**src/rtl/shift_pkg.sv**
```systemverilog
// Shared types for the 6-bit shift register and its upstream sequencer.
// Latency: n/a (types and constants only).
// Backpressure: n/a.
package shift_pkg;

  // Shift register width and step-counter width used as parameter defaults
  localparam int SR_WIDTH = 6;
  localparam int SR_AMT_W = 3;

  // 3-bit OP encoding understood by the shift register
  typedef enum logic [2:0] {
    OP_HOLD = 3'd0,
    OP_SHR  = 3'd1,
    OP_SHL  = 3'd2,
    OP_ROR  = 3'd3,
    OP_ROL  = 3'd4,
    OP_CLR  = 3'd5,
    OP_LOAD = 3'd6,
    OP_RSVD = 3'd7
  } op_t;

  // Sequencer control states
  typedef enum logic [1:0] {
    S_IDLE     = 2'd0,
    S_LOADING  = 2'd1,
    S_SHIFTING = 2'd2,
    S_DONE     = 2'd3
  } seq_state_t;

endpackage

```
**src/rtl/shift_cmd_norm.sv**
```systemverilog
// Normalises a shift command into (load flag, issue op, step count); SHIFT_SHORTCUT_EN enables shortcuts.
// Latency: combinational.
// Backpressure: none; evaluated on the raw command fields, sampled by the sequencer at acceptance.
module shift_cmd_norm
  import shift_pkg::*;
#(
  parameter int AMT_W = SR_AMT_W
`ifdef SHIFT_SHORTCUT_EN
  ,
  parameter int WIDTH = SR_WIDTH
`endif
) (
  input  logic [2:0]       kind,
  input  logic [AMT_W-1:0] amt,
  input  logic             load,
  output logic [AMT_W-1:0] steps,
  output logic [2:0]       issue_op,
  output logic             do_load
);

  // Map the requested kind onto what will actually be issued
  always_comb begin
    steps    = '0;
    issue_op = kind;
    do_load  = load;
    case (op_t'(kind))
      OP_HOLD, OP_RSVD: begin
        // No work at all: the command just produces a done pulse
        issue_op = OP_HOLD;
        do_load  = 1'b0;
      end
      OP_LOAD: begin
        // A bare LOAD is a preload with zero shift steps
        issue_op = OP_HOLD;
        do_load  = 1'b1;
      end
      OP_CLR: begin
        steps = AMT_W'(1);
      end
      OP_SHR, OP_SHL: begin
`ifdef SHIFT_SHORTCUT_EN
        // Shifting out every bit equals a clear, done in a single step
        if (int'(amt) >= WIDTH) begin
          issue_op = OP_CLR;
          steps    = AMT_W'(1);
        end else begin
          steps = amt;
        end
`else
        steps = amt;
`endif
      end
      OP_ROR, OP_ROL: begin
`ifdef SHIFT_SHORTCUT_EN
        // Whole rotations are no-ops, so only the remainder is issued
        steps = AMT_W'(int'(amt) % WIDTH);
`else
        steps = amt;
`endif
      end
      default: begin
        issue_op = OP_HOLD;
        do_load  = 1'b0;
      end
    endcase
  end

endmodule

```
**src/rtl/shift_sequencer.sv**
```systemverilog
// Expands one accepted shift command into a per-cycle OP/Data_in stream; build option SHIFT_SHORTCUT_EN.
// Latency: OP non-HOLD for L+N cycles after acceptance, done pulses L+N+1 cycles after acceptance.
// Backpressure: cmd_ready is high only in IDLE; a held cmd_valid waits until the cycle after done.
module shift_sequencer
  import shift_pkg::*;
#(
  parameter int WIDTH = SR_WIDTH,
  parameter int AMT_W = SR_AMT_W
) (
  input  logic             clk,
  input  logic             rst,
  input  logic             cmd_valid,
  output logic             cmd_ready,
  input  logic [2:0]       cmd_kind,
  input  logic [AMT_W-1:0] cmd_amt,
  input  logic             cmd_load,
  input  logic [WIDTH-1:0] cmd_data,
  output logic [2:0]       OP,
  output logic [WIDTH-1:0] Data_in,
  output logic             busy,
  output logic             done
);

  seq_state_t       state;
  logic [AMT_W-1:0] cnt;
  logic [AMT_W-1:0] lat_steps;
  logic [2:0]       lat_op;

  logic [AMT_W-1:0] n_steps;
  logic [2:0]       n_op;
  logic             n_load;

  shift_cmd_norm #(
    .AMT_W(AMT_W)
`ifdef SHIFT_SHORTCUT_EN
    ,
    .WIDTH(WIDTH)
`endif
  ) u_norm (
    .kind    (cmd_kind),
    .amt     (cmd_amt),
    .load    (cmd_load),
    .steps   (n_steps),
    .issue_op(n_op),
    .do_load (n_load)
  );

  assign cmd_ready = (state == S_IDLE);

  // Control FSM: all outputs registered, done raised on the edge that enters DONE
  always_ff @(posedge clk or posedge rst) begin
    if (rst) begin
      state     <= S_IDLE;
      cnt       <= '0;
      lat_steps <= '0;
      lat_op    <= OP_HOLD;
      OP        <= OP_HOLD;
      Data_in   <= '0;
      busy      <= 1'b0;
      done      <= 1'b0;
    end else begin
      done <= 1'b0;
      case (state)
        S_IDLE: begin
          if (cmd_valid) begin
            // Latch the normalised command; raw fields are ignored from here on
            busy      <= 1'b1;
            lat_steps <= n_steps;
            lat_op    <= n_op;
            if (n_load) begin
              OP      <= OP_LOAD;
              Data_in <= cmd_data;
              state   <= S_LOADING;
            end else if (n_steps != '0) begin
              OP    <= n_op;
              cnt   <= n_steps - AMT_W'(1);
              state <= S_SHIFTING;
            end else begin
              OP    <= OP_HOLD;
              done  <= 1'b1;
              state <= S_DONE;
            end
          end
        end
        S_LOADING: begin
          if (lat_steps != '0) begin
            OP    <= lat_op;
            cnt   <= lat_steps - AMT_W'(1);
            state <= S_SHIFTING;
          end else begin
            OP    <= OP_HOLD;
            done  <= 1'b1;
            state <= S_DONE;
          end
        end
        S_SHIFTING: begin
          // cnt counts the steps still to issue after the current one
          if (cnt != '0) begin
            cnt <= cnt - AMT_W'(1);
          end else begin
            OP    <= OP_HOLD;
            done  <= 1'b1;
            state <= S_DONE;
          end
        end
        S_DONE: begin
          OP    <= OP_HOLD;
          busy  <= 1'b0;
          state <= S_IDLE;
        end
        default: begin
          OP    <= OP_HOLD;
          busy  <= 1'b0;
          state <= S_IDLE;
        end
      endcase
    end
  end

endmodule

```
**config.mk**
```make
export PLATFORM = asap7
export DESIGN_NAME = shift_sequencer
export DESIGN_NICKNAME = d
export VERILOG_FILES = /design/src/rtl/shift_pkg.sv /design/src/rtl/shift_cmd_norm.sv /design/src/rtl/shift_sequencer.sv
export SDC_FILE = /design/constraint.sdc
export NUM_CORES = 1
export LEC_CHECK = 0
export ABC_AREA = 1
export ABC_CLOCK_PERIOD_IN_PS = 440
export BUFFER_PORTS_ARGS = -buffer_cell BUFx2_ASAP7_75t_R
export CORE_ASPECT_RATIO = 0.75
export CORE_MARGIN = 2
export CORE_UTILIZATION = 35
export CORNER = WC
export CTS_CLUSTER_SIZE = 20
export DETAILED_ROUTE_END_ITERATION = 8
export SYNTH_ARGS = -nofsm -noshare
export SYNTH_HDL_FRONTEND = slang
export SYNTH_SLANG_ARGS = --single-unit
```
**constraint.sdc**
```tcl
# times in ps, capacitances in fF
create_clock -name clk -period 440 [get_ports clk]
set_clock_uncertainty 15 [all_clocks]
set_input_delay 88 -clock clk [delete_from_list [all_inputs] [get_ports clk]]
set_output_delay 88 -clock clk [all_outputs]
set_load 10 [all_outputs]
```
### Word-level counts from Yosys, hierarchy flattened

Cells that the tools add are included.

| storage, ports and cells | value |
|---|---|
| output and inout port bits | 12 |
| logic and storage cells | 71 |
| bits in registers | 22 |

| operators by class | value |
|---|---|
| reduce and logical (&&, ||, !) cells | 15 |
| muxes and demuxes | 29 |
| eq/ne operators | 16 |
| $add $sub $neg | 3 |

Operators with widths:

| operator | number |
|---|---|
| $mux 3 | 11 |
| $eq 3x3->1 const B | 4 |
| $pmux 3 s4 | 1 |
| $reduce_bool 3->1 | 4 |
| $ne 2x2->1 const B | 5 |
| $pmux 3 s3 | 1 |
| $sub 3x1->3 const B | 3 |
| $mux 1 | 8 |
| $pmux 2 s4 | 1 |
| $eq 3x2->1 const B | 2 |
| $mux 2 | 3 |
| $pmux 3 s2 | 1 |
| $reduce_and 2->1 | 3 |
| $reduce_and 6->1 | 1 |
| $eq 2x2->1 const B | 2 |
| $pmux 1 s2 | 2 |
| $reduce_or 4->1 | 1 |
| $eq 3x1->1 const B | 1 |
| $logic_not 3->1 | 1 |
| $pmux 1 s3 | 1 |
| $reduce_and 3->1 | 1 |
| $reduce_or 3->1 | 1 |
| $eq 2x1->1 const B | 1 |
| $logic_not 2->1 | 1 |
| 3 further kinds | 3 |

### Depth between registers and ports, before layout

Gate-level depths: netlist of the first run.

| depth | value |
|---|---|
| depth after elaboration | 8 |
| gate-level depth with buffers | 10 |
| mapped depth without buffers | 9 |

### Hierarchy

From an unflattened synthesis of the first run, not the netlist that was laid out.

| unflattened totals | value |
|---|---|
| cell total of the unflattened synthesis | 176 |
| area total of the unflattened synthesis | 22.176 um^2 |

By module, submodules not included:

| module | times used | area an instance (um^2) | cells an instance |
|---|---|---|---|
| shift_sequencer | 1 | 20.077 | 154 |
| shift_cmd_norm | 1 | 2.100 | 22 |

### Worst setup path before layout of the first run

Ideal clock, no wire load.

| path | value |
|---|---|
| path kind | flip-flop to flip-flop |
| start point | register state[1] |
| end point | register cnt[2] |
| setup time | 39.7 ps |
| setup slack | 20.9 ps |
| data arrival time | 364.4 ps |
| stages on the path, launching flop included | 10 |
| cell sequence | DFFASRHQNx1 INVx1 NOR2x1 INVx1 OAI22x1 AOI21x1 INVx1 OAI21x1 NAND2x1 OAI21x1 |

| between the ends | value |
|---|---|
| longest elaborated chain between the ends | 3 |
| elaborated cells between the ends (all ways) | 11 |
| classes of those cells | eq/ne: 7; mux: 1; reduce/logical: 3 |

Ends and longest elaborated chain:

| what | line | text |
|---|---|---|
| from (decl) | shift_sequencer.sv:24 | `seq_state_t state;` |
| from (signal assigned) | shift_sequencer.sv:53 | `state <= S_IDLE;` |
| from (signal assigned) | shift_sequencer.sv:73 | `state <= S_LOADING;` |
| from (signal assigned) | shift_sequencer.sv:77 | `state <= S_SHIFTING;` |
| $eq 2x2->1, or another cell as far along | shift_sequencer.sv:63 | `case (state)` |
| $ne 2x2->1 (no source line), or another cell as far along | - |  |
| $reduce_and 6->1 (no source line) | - |  |
| to (signal assigned) | shift_sequencer.sv:76 | `cnt <= n_steps - AMT_W'(1);` |
| to (signal assigned) | shift_sequencer.sv:88 | `cnt <= lat_steps - AMT_W'(1);` |
| to (signal assigned) | shift_sequencer.sv:99 | `cnt <= cnt - AMT_W'(1);` |
| to (decl) | shift_sequencer.sv:25 | `logic [AMT_W-1:0] cnt;` |

Several ways; a longest one is shown, not always the timed one.
A chain may end at the register's enable or synchronous reset.

### Worst setup path after layout of the first run

| path | value |
|---|---|
| start point | register state[0] |
| end point | register cnt[2] |

Same word-level chain as after synthesis.

==> impl_results.md, run 1 <==
- Outcome: finished, final reports clean
- WL/cell: ~1.5 um
- NetSw: approximately 170 uW
- Clock power frac: about 6.3%
- Comb power frac: between 60% and 70%
- Syn-to-layout area delta: 23.45%
- # clock sinks: 22
- Power density over the cells: 12920 mW/mm2
- Yosys cell types: 24
- Max incr delay on CP: roughly 130 ps
- CP Capture Type: flip-flop
- Max Clock Freq: 2.355 GHz
- CP endpoint: cnt[2]$_DFFE_PP0P_
- Pwr Total: roughly 340 uW
- Initial DRC Count: 46
- Crit path kind: flip-flop to flip-flop
- VDD IR max: approximately 3.1 mV
- Skew-Pair Late Insertion Delay: about 72 ps
- GRT Total Usage: approximately 3.6%
- Final WS setup: between 15 and 20 ps
- Vias in the first global route: ~1300
- Number of iterations in the first detailed-routing pass: 3
- Worst Hold Slack: approximately 16 ps
- Wire length on M2: approximately 190 um
- Cts repair resizes: 0
- Core ar.: a little under 60 um2
- Worst hold path type: input pin to asynchronous set/reset pin
- Register share of total power: between 20% and 30%
- Setup WS pre-CTS: approximately 3.5 ps
- Fillcell total: around 330
- CP most frequent cell: OAI21x1
- Worst Path Required: between 400 and 500 ps
- Placed cell count: around 270
- # setup viols final: 0
- Most frequent cells in the layout: BUFx2 (40), INVx1 (34), DFFASRHQNx1 (22), TIEHIx1 (22), NOR2x1 (18)
- CP max stage cell: DFFASRHQNx1
- Crit Reg-Reg Endpoint: cnt[2]$_DFFE_PP0P_
- Mapped cell area: about 21 um2
- Vert. Die Dim: around 11 um
- CP Cell Sequence: INVx1, NOR2x1, BUFx2, AO22x1, INVx1, OAI21x1, OAI21x1, NAND2x1, OAI21x1
- WL M4: around 43 um
- IO Count: 28
- Die area: 139.2 um2
- Postcts setup bufs: 0
- Worst Tran Pin Value: 124.6 ps
- Largest net degree at the start of global routing: 15
- WP data arrival: 458 ps
- Initial Utilization: a little over a third
- Post-route insts no fill: 275
- Max-slew violations: 0
- Gr ovfl total: 0
- Input/output buffers: 27
- Hpwl dp: approximately 340 um
- Die Wd: roughly 13 um
- Via-per-instance ratio: about 5.4
- Cell-internal power: between 150 and 200 uW
- Syn avg cell area: around 0.13 um2
- FF+latch count, synth: 22
- CTS tree: built
- Crit Path Max Fanout: 5
- Final Hold Fails: 0
- Routed Antenna Nets: 0
- Buf+Inv Stages, Crit Path: 3
- Relative slew slack: roughly three fifths
- YS warnings: 1
- Post-layout util: 45.20%
- Drc violations: 0
- Most common cell after layout, fill and taps aside: BUFx2
- Global-route wire length before repair: between 600 and 700 um
- Antenna cell count: 0
- Total Wirelength: roughly 400 um
- Worst-path clk slew: roughly 62 ps
- Final period utilization: 96.49%
- Hold-fix buffers, CTS: 0
- Worst setup path start: state[0]$_DFFE_PP0P_
- Critical path depth: 9
- CTS Buffer Depth: 2
- Via count: between 1000 and 1500
- Share of layout cells above drive strength 1: 27.75%
- R2r setup slk: 15 ps
- CTS Root Cell: BUFx2
- Switching share of total power: between 50% and 60%
- Number of max-cap violations: 0
- Worst R2R Path Depth: 9
- Top Layer Used: M5
- Num CTS Buffers: 3
- Worst r2r src: state[0]$_DFFE_PP0P_
- Post-route minimum period: ~420 ps
- Seq/Total Area, Yosys: between 30 and 40%
- Final GP Congestion: 0.5631
- Post-place instance area: around 26 um2
- Worst path top cell family by delay: flip-flops
- H-tree depth: 1
- # rows: 24
- P_leak: approximately 230 nW
- Nets@finish: 244
- Final Cell Area: 26.10 um2
- M3 WL: about 160 um
- Cell count after synthesis: 168
- Setup crit start kind: flip-flop
- Setup TNS: 0 ps
## synthesized netlist by cell type (all sizes together)
library cell / count / area share, %
INV: 38 / 8.1
DFFASRHQN: 22 / 39
NOR2: 22 / 9.9
AO21: 14 / 5.8
OAI21: 14 / 7.7
NAND2: 12 / 5.0
AOI21: 10 / 5.5
AND2: 9 / 4.0
OR3: 9 / 3.7
BUF: 4 / 2.4
AND3: 2 / 0.83
AO22: 2 / 1.2
AOI22: 2 / 1.4
OA21: 2 / 0.97
XOR2: 2 / 1.6
NAND3: 1 / 0.76
OAI22: 1 / 0.69
TIEHI: 1 / 0.21
XNOR2: 1 / 0.76
## layer usage
layer  global-route usage (%)  vias up
M4                      2.042       13
M6                          0        0
M1                          -      617
M2                      9.231      783
M5                     0.6316        0
M7                          0        -
M3                      5.847       61
## power by group through the flow
stage                     logic, mW  registers [mW]  clock network (mW)
after floorplan               0.186          0.0933                   0
after global placement        0.225          0.0930                   0
after detailed placement      0.226          0.0934                   0
after CTS                     0.226          0.0919              0.0220
after global routing          0.236          0.0932              0.0231
final                         0.224          0.0916              0.0211
## worst min path at each step
stage	end	slack (ps)	cells past startpoint
finish	OP[2]$_DFFE_PP0P_	16	2
global route	Data_in[0]$_DFFE_PP0P_	11	2
CTS	OP[2]$_DFFE_PP0P_	14	2
detailed placement	OP[0]$_DFFE_PP0P_	70	1
global placement	OP[0]$_DFFE_PP0P_	69	1
floorplan	OP[0]$_DFFE_PP0P_	65	1
## cell families after synthesis
logic type / after synthesis / share of synthesized area (%)
compound gates: 45 / 23.31
buf+inv: 42 / 10.48
xor+xnor: 3 / 2.345
simple gates: 55 / 24.21
other cells: 1 / 0.2069
flops: 22 / 39.45
## area by class of cell
class	instances	area [um2]	share of cell area, %
inverters	38	1.720	6.592
tie cells	22	0.9623	3.687
clock inverters	1	0.07290	0.2793
multi-input cells	103	10.60	40.61
well taps	48	1.400	5.363
flip-flops and latches	22	8.340	31.96
clock buffers	3	0.2187	0.8380
repair buffers	38	2.785	10.67
## sequential cells by signal, summed over array words and instances (netlist names)
register,flops
OP,3
done,1
Data_in,6
lat_op,3
cnt,3
busy,1
lat_steps,3
state,2
No activity file was read; power rests on OpenSTA's default activity.
==> run 2, diff against run 1 <==
Settings changed: CORE_ASPECT_RATIO 0.75 to 2, HOLD_SLACK_MARGIN from default to 12.0.
==> run 2 against run 1 <==
Largest cell class unchanged. Highest routed layer unchanged. Power up 2.6%. Core utilization grew 1.6 points. Via count rose by 0.14%. Fmax fell by 0.14%. Final cell count is 12% higher. Clock-buffer cell count increased by 1. Wire length down 0.25%. Worst setup slack worse by 0.61 ps.
==> impl_results.md, run 2 (synthesized netlist as in run 1, its figures left out) <==
- Outcome: finished, final reports clean
- Nets@finish: approximately 250
- H-tree depth: 1
- Most common cell after layout, fill and taps aside: BUFx2
- IO Count: 28
- Most frequent cells in the layout: BUFx2 (39), INVx1 (35), DFFASRHQNx1 (22), TIEHIx1 (22), NOR2x1 (19)
- Drc violations: 0
- Hold Path Origin: cmd_data[3]
- Antenna cell count: 0
- Core ar.: just under 60 um2
- P_leak: 230.1 nW
- Crit path kind: flip-flop to primary output
- Crit Path Max Fanout: 5
- Worst hold path type: input pin to flip-flop
- CP most frequent cell: BUFx2
- Worst-path clk slew: ~36 ps
- Initial DRC Count: 20
- CP max stage cell: DFFASRHQNx1
- VDD IR max: approximately 5.8 mV
- Hold Crit Endpoint: Data_in[3]$_DFFE_PP0P_
- Post-route insts no fill: between 300 and 400
- Initial Utilization: 36.25%
- Setup WS pre-CTS: 1.467 ps
- Power density over the cells: around 13000 mW/mm2
- Num CTS Buffers: 3
- Most flops, register: Data_in
- Cts repair resizes: 0
- Pwr Total: ~350 uW
- Final WS setup: between 10 and 15 ps
- Final Hold Fails: 0
- Final period utilization: approximately 97%
- Total Wirelength: 399 um
- GRT Total Usage: 3.514%
- Worst Tran Pin Value: 152.8 ps
- Die Wd: between 9 and 10 um
- # rows: 40
- CTS Buffer Depth: 2
- Final GP Congestion: 0.5029
- Crit Reg-Reg Endpoint: cnt[2]$_DFFE_PP0P_
- Number of max-cap violations: 0
- Input/output buffers: 27
- Worst R2R Path Depth: 9
- Max incr delay on CP: between 90 and 100 ps
- # setup viols final: 0
- Post-route minimum period: 425.2 ps
- CP Cell Sequence: BUFx2, AND2x2, BUFx2
- Largest net degree at the start of global routing: 23
- Placed cell count: between 300 and 400
- Vias in the first global route: between 1000 and 1500
- Share of layout cells above drive strength 1: around 28%
- Number of iterations in the first detailed-routing pass: 2
- Buf+Inv Stages, Crit Path: 2
- CP Capture Type: primary output
- R2r setup slk: roughly 15 ps
- Die area: ~140 um2
- WL/cell: roughly 1.3 um
- WP data arrival: between 300 and 400 ps
- Syn-to-layout area delta: 29.10%
- Via-per-instance ratio: between 4 and 5
- Worst Path Required: ~340 ps
- Worst path top cell family by delay: buffers and inverters
- Max-slew violations: 0
- Skew-Pair Late Insertion Delay: between 70 and 80 ps
- Gr ovfl total: 0
- Setup crit start kind: flip-flop
- Hpwl dp: about 340 um
- CTS Root Cell: BUFx4
- Hold Path Stages: 2
- CTS tree: built
- Routed Antenna Nets: 0
- Max Clock Freq: between 2 and 2.5 GHz
- Vert. Die Dim: between 10 and 15 um
- Worst r2r src: state[0]$_DFFE_PP0P_
- Global-route wire length before repair: around 670 um
- Relative slew slack: 52.24%
- Via count: approximately 1500
- # clock sinks: 22
- Largest register FFs: 6
## run 2: cell types whose count changed in the layout (fill, tap and decap cells not counted), sizes merged
cell,before,now
BUF,41,44
INV,39,38
## run 2: through the flow
stage          TNS (ps)  hold WS, ps  area (um2)  utilization (%)
2_1_floorplan         0        65.30       22.06                -
3_3_place_gp          0        68.64       26.73            45.82
3_5_place_dp          0        68.86       26.73            45.82
4_1_cts               0        22.21       27.21            46.65
5_1_grt        -0.09864        20.18       27.29            46.80
6_report              0        23.08       27.29            46.80
## run 2: metal layers
layer | share of wire (%) | routed length [um] | GRT usage (%) | up-vias
M7 | 0 | 0 | 0 | -
M6 | 0 | 0 | 0 | 0
M5 | 3.0 | 12 | 1.215 | 0
M4 | 7.0 | 28 | 1.412 | 14
M3 | 53 | 211 | 7.262 | 46
M2 | 37 | 147 | 7.145 | 795
M1 | - | - | - | 621
## run 2: what timing repair did
action / 4_1_cts / 5_1_grt
setup endpoints to repair: 0 / 2
hold buffers: 0 / 0
setup buffers: 0 / 1
## run 2: worst max path at each step
stage | from | to | slack (ps) | depth (start not counted)
after floorplan | state[1]$_DFFE_PP0P_ | cnt[2]$_DFFE_PP0P_ | 21 | 9
after global placement | cmd_kind[2] | cnt[0]$_DFFE_PP0P_ | 10 | 9
after detailed placement | cmd_kind[2] | cnt[2]$_DFFE_PP0P_ | 1 | 9
after CTS | state[0]$_DFFE_PP0P_ | cnt[2]$_DFFE_PP0P_ | 6 | 10
after global routing | state[0]$_DFFE_PP0P_ | cnt[2]$_DFFE_PP0P_ | -0.1 | 10
final | state[1]$_DFFE_PP0P_ | cmd_ready | 15 | 3
## run 2: area by class of cell
cell class	instances	area [um2]
Clock buffer	4	0.4811
Fill cell	348	31.03
Inverter	38	1.706
Multi-Input combinational cell	103	10.54
Sequential cell	22	8.340
Tap cell	80	2.333
Tie cell	22	0.9623
Timing Repair Buffer	40	2.931
## run 2: worst reg2reg max path, stage by stage, from the launching register on
cell and delay (ps):
DFFASRHQNx1 105, BUFx3 41, NOR2x1 28, BUFx2 42, NOR2x1 31, AOI21x1 40
INVx1 32, OAI21x1 26, NAND2x1 18, OAI21x1 20
## run 2: where the power goes
| part | total, mW | leakage, nW | switching, mW | internal [mW] |
|---|---|---|---|---|
| Sequential | 0.0912 | 50.6 | 0.0129 | 0.0783 |
| Clock | 0.0294 | 8.25 | 0.0138 | 0.0156 |
| Combinational | 0.225 | 171 | 0.142 | 0.0835 |
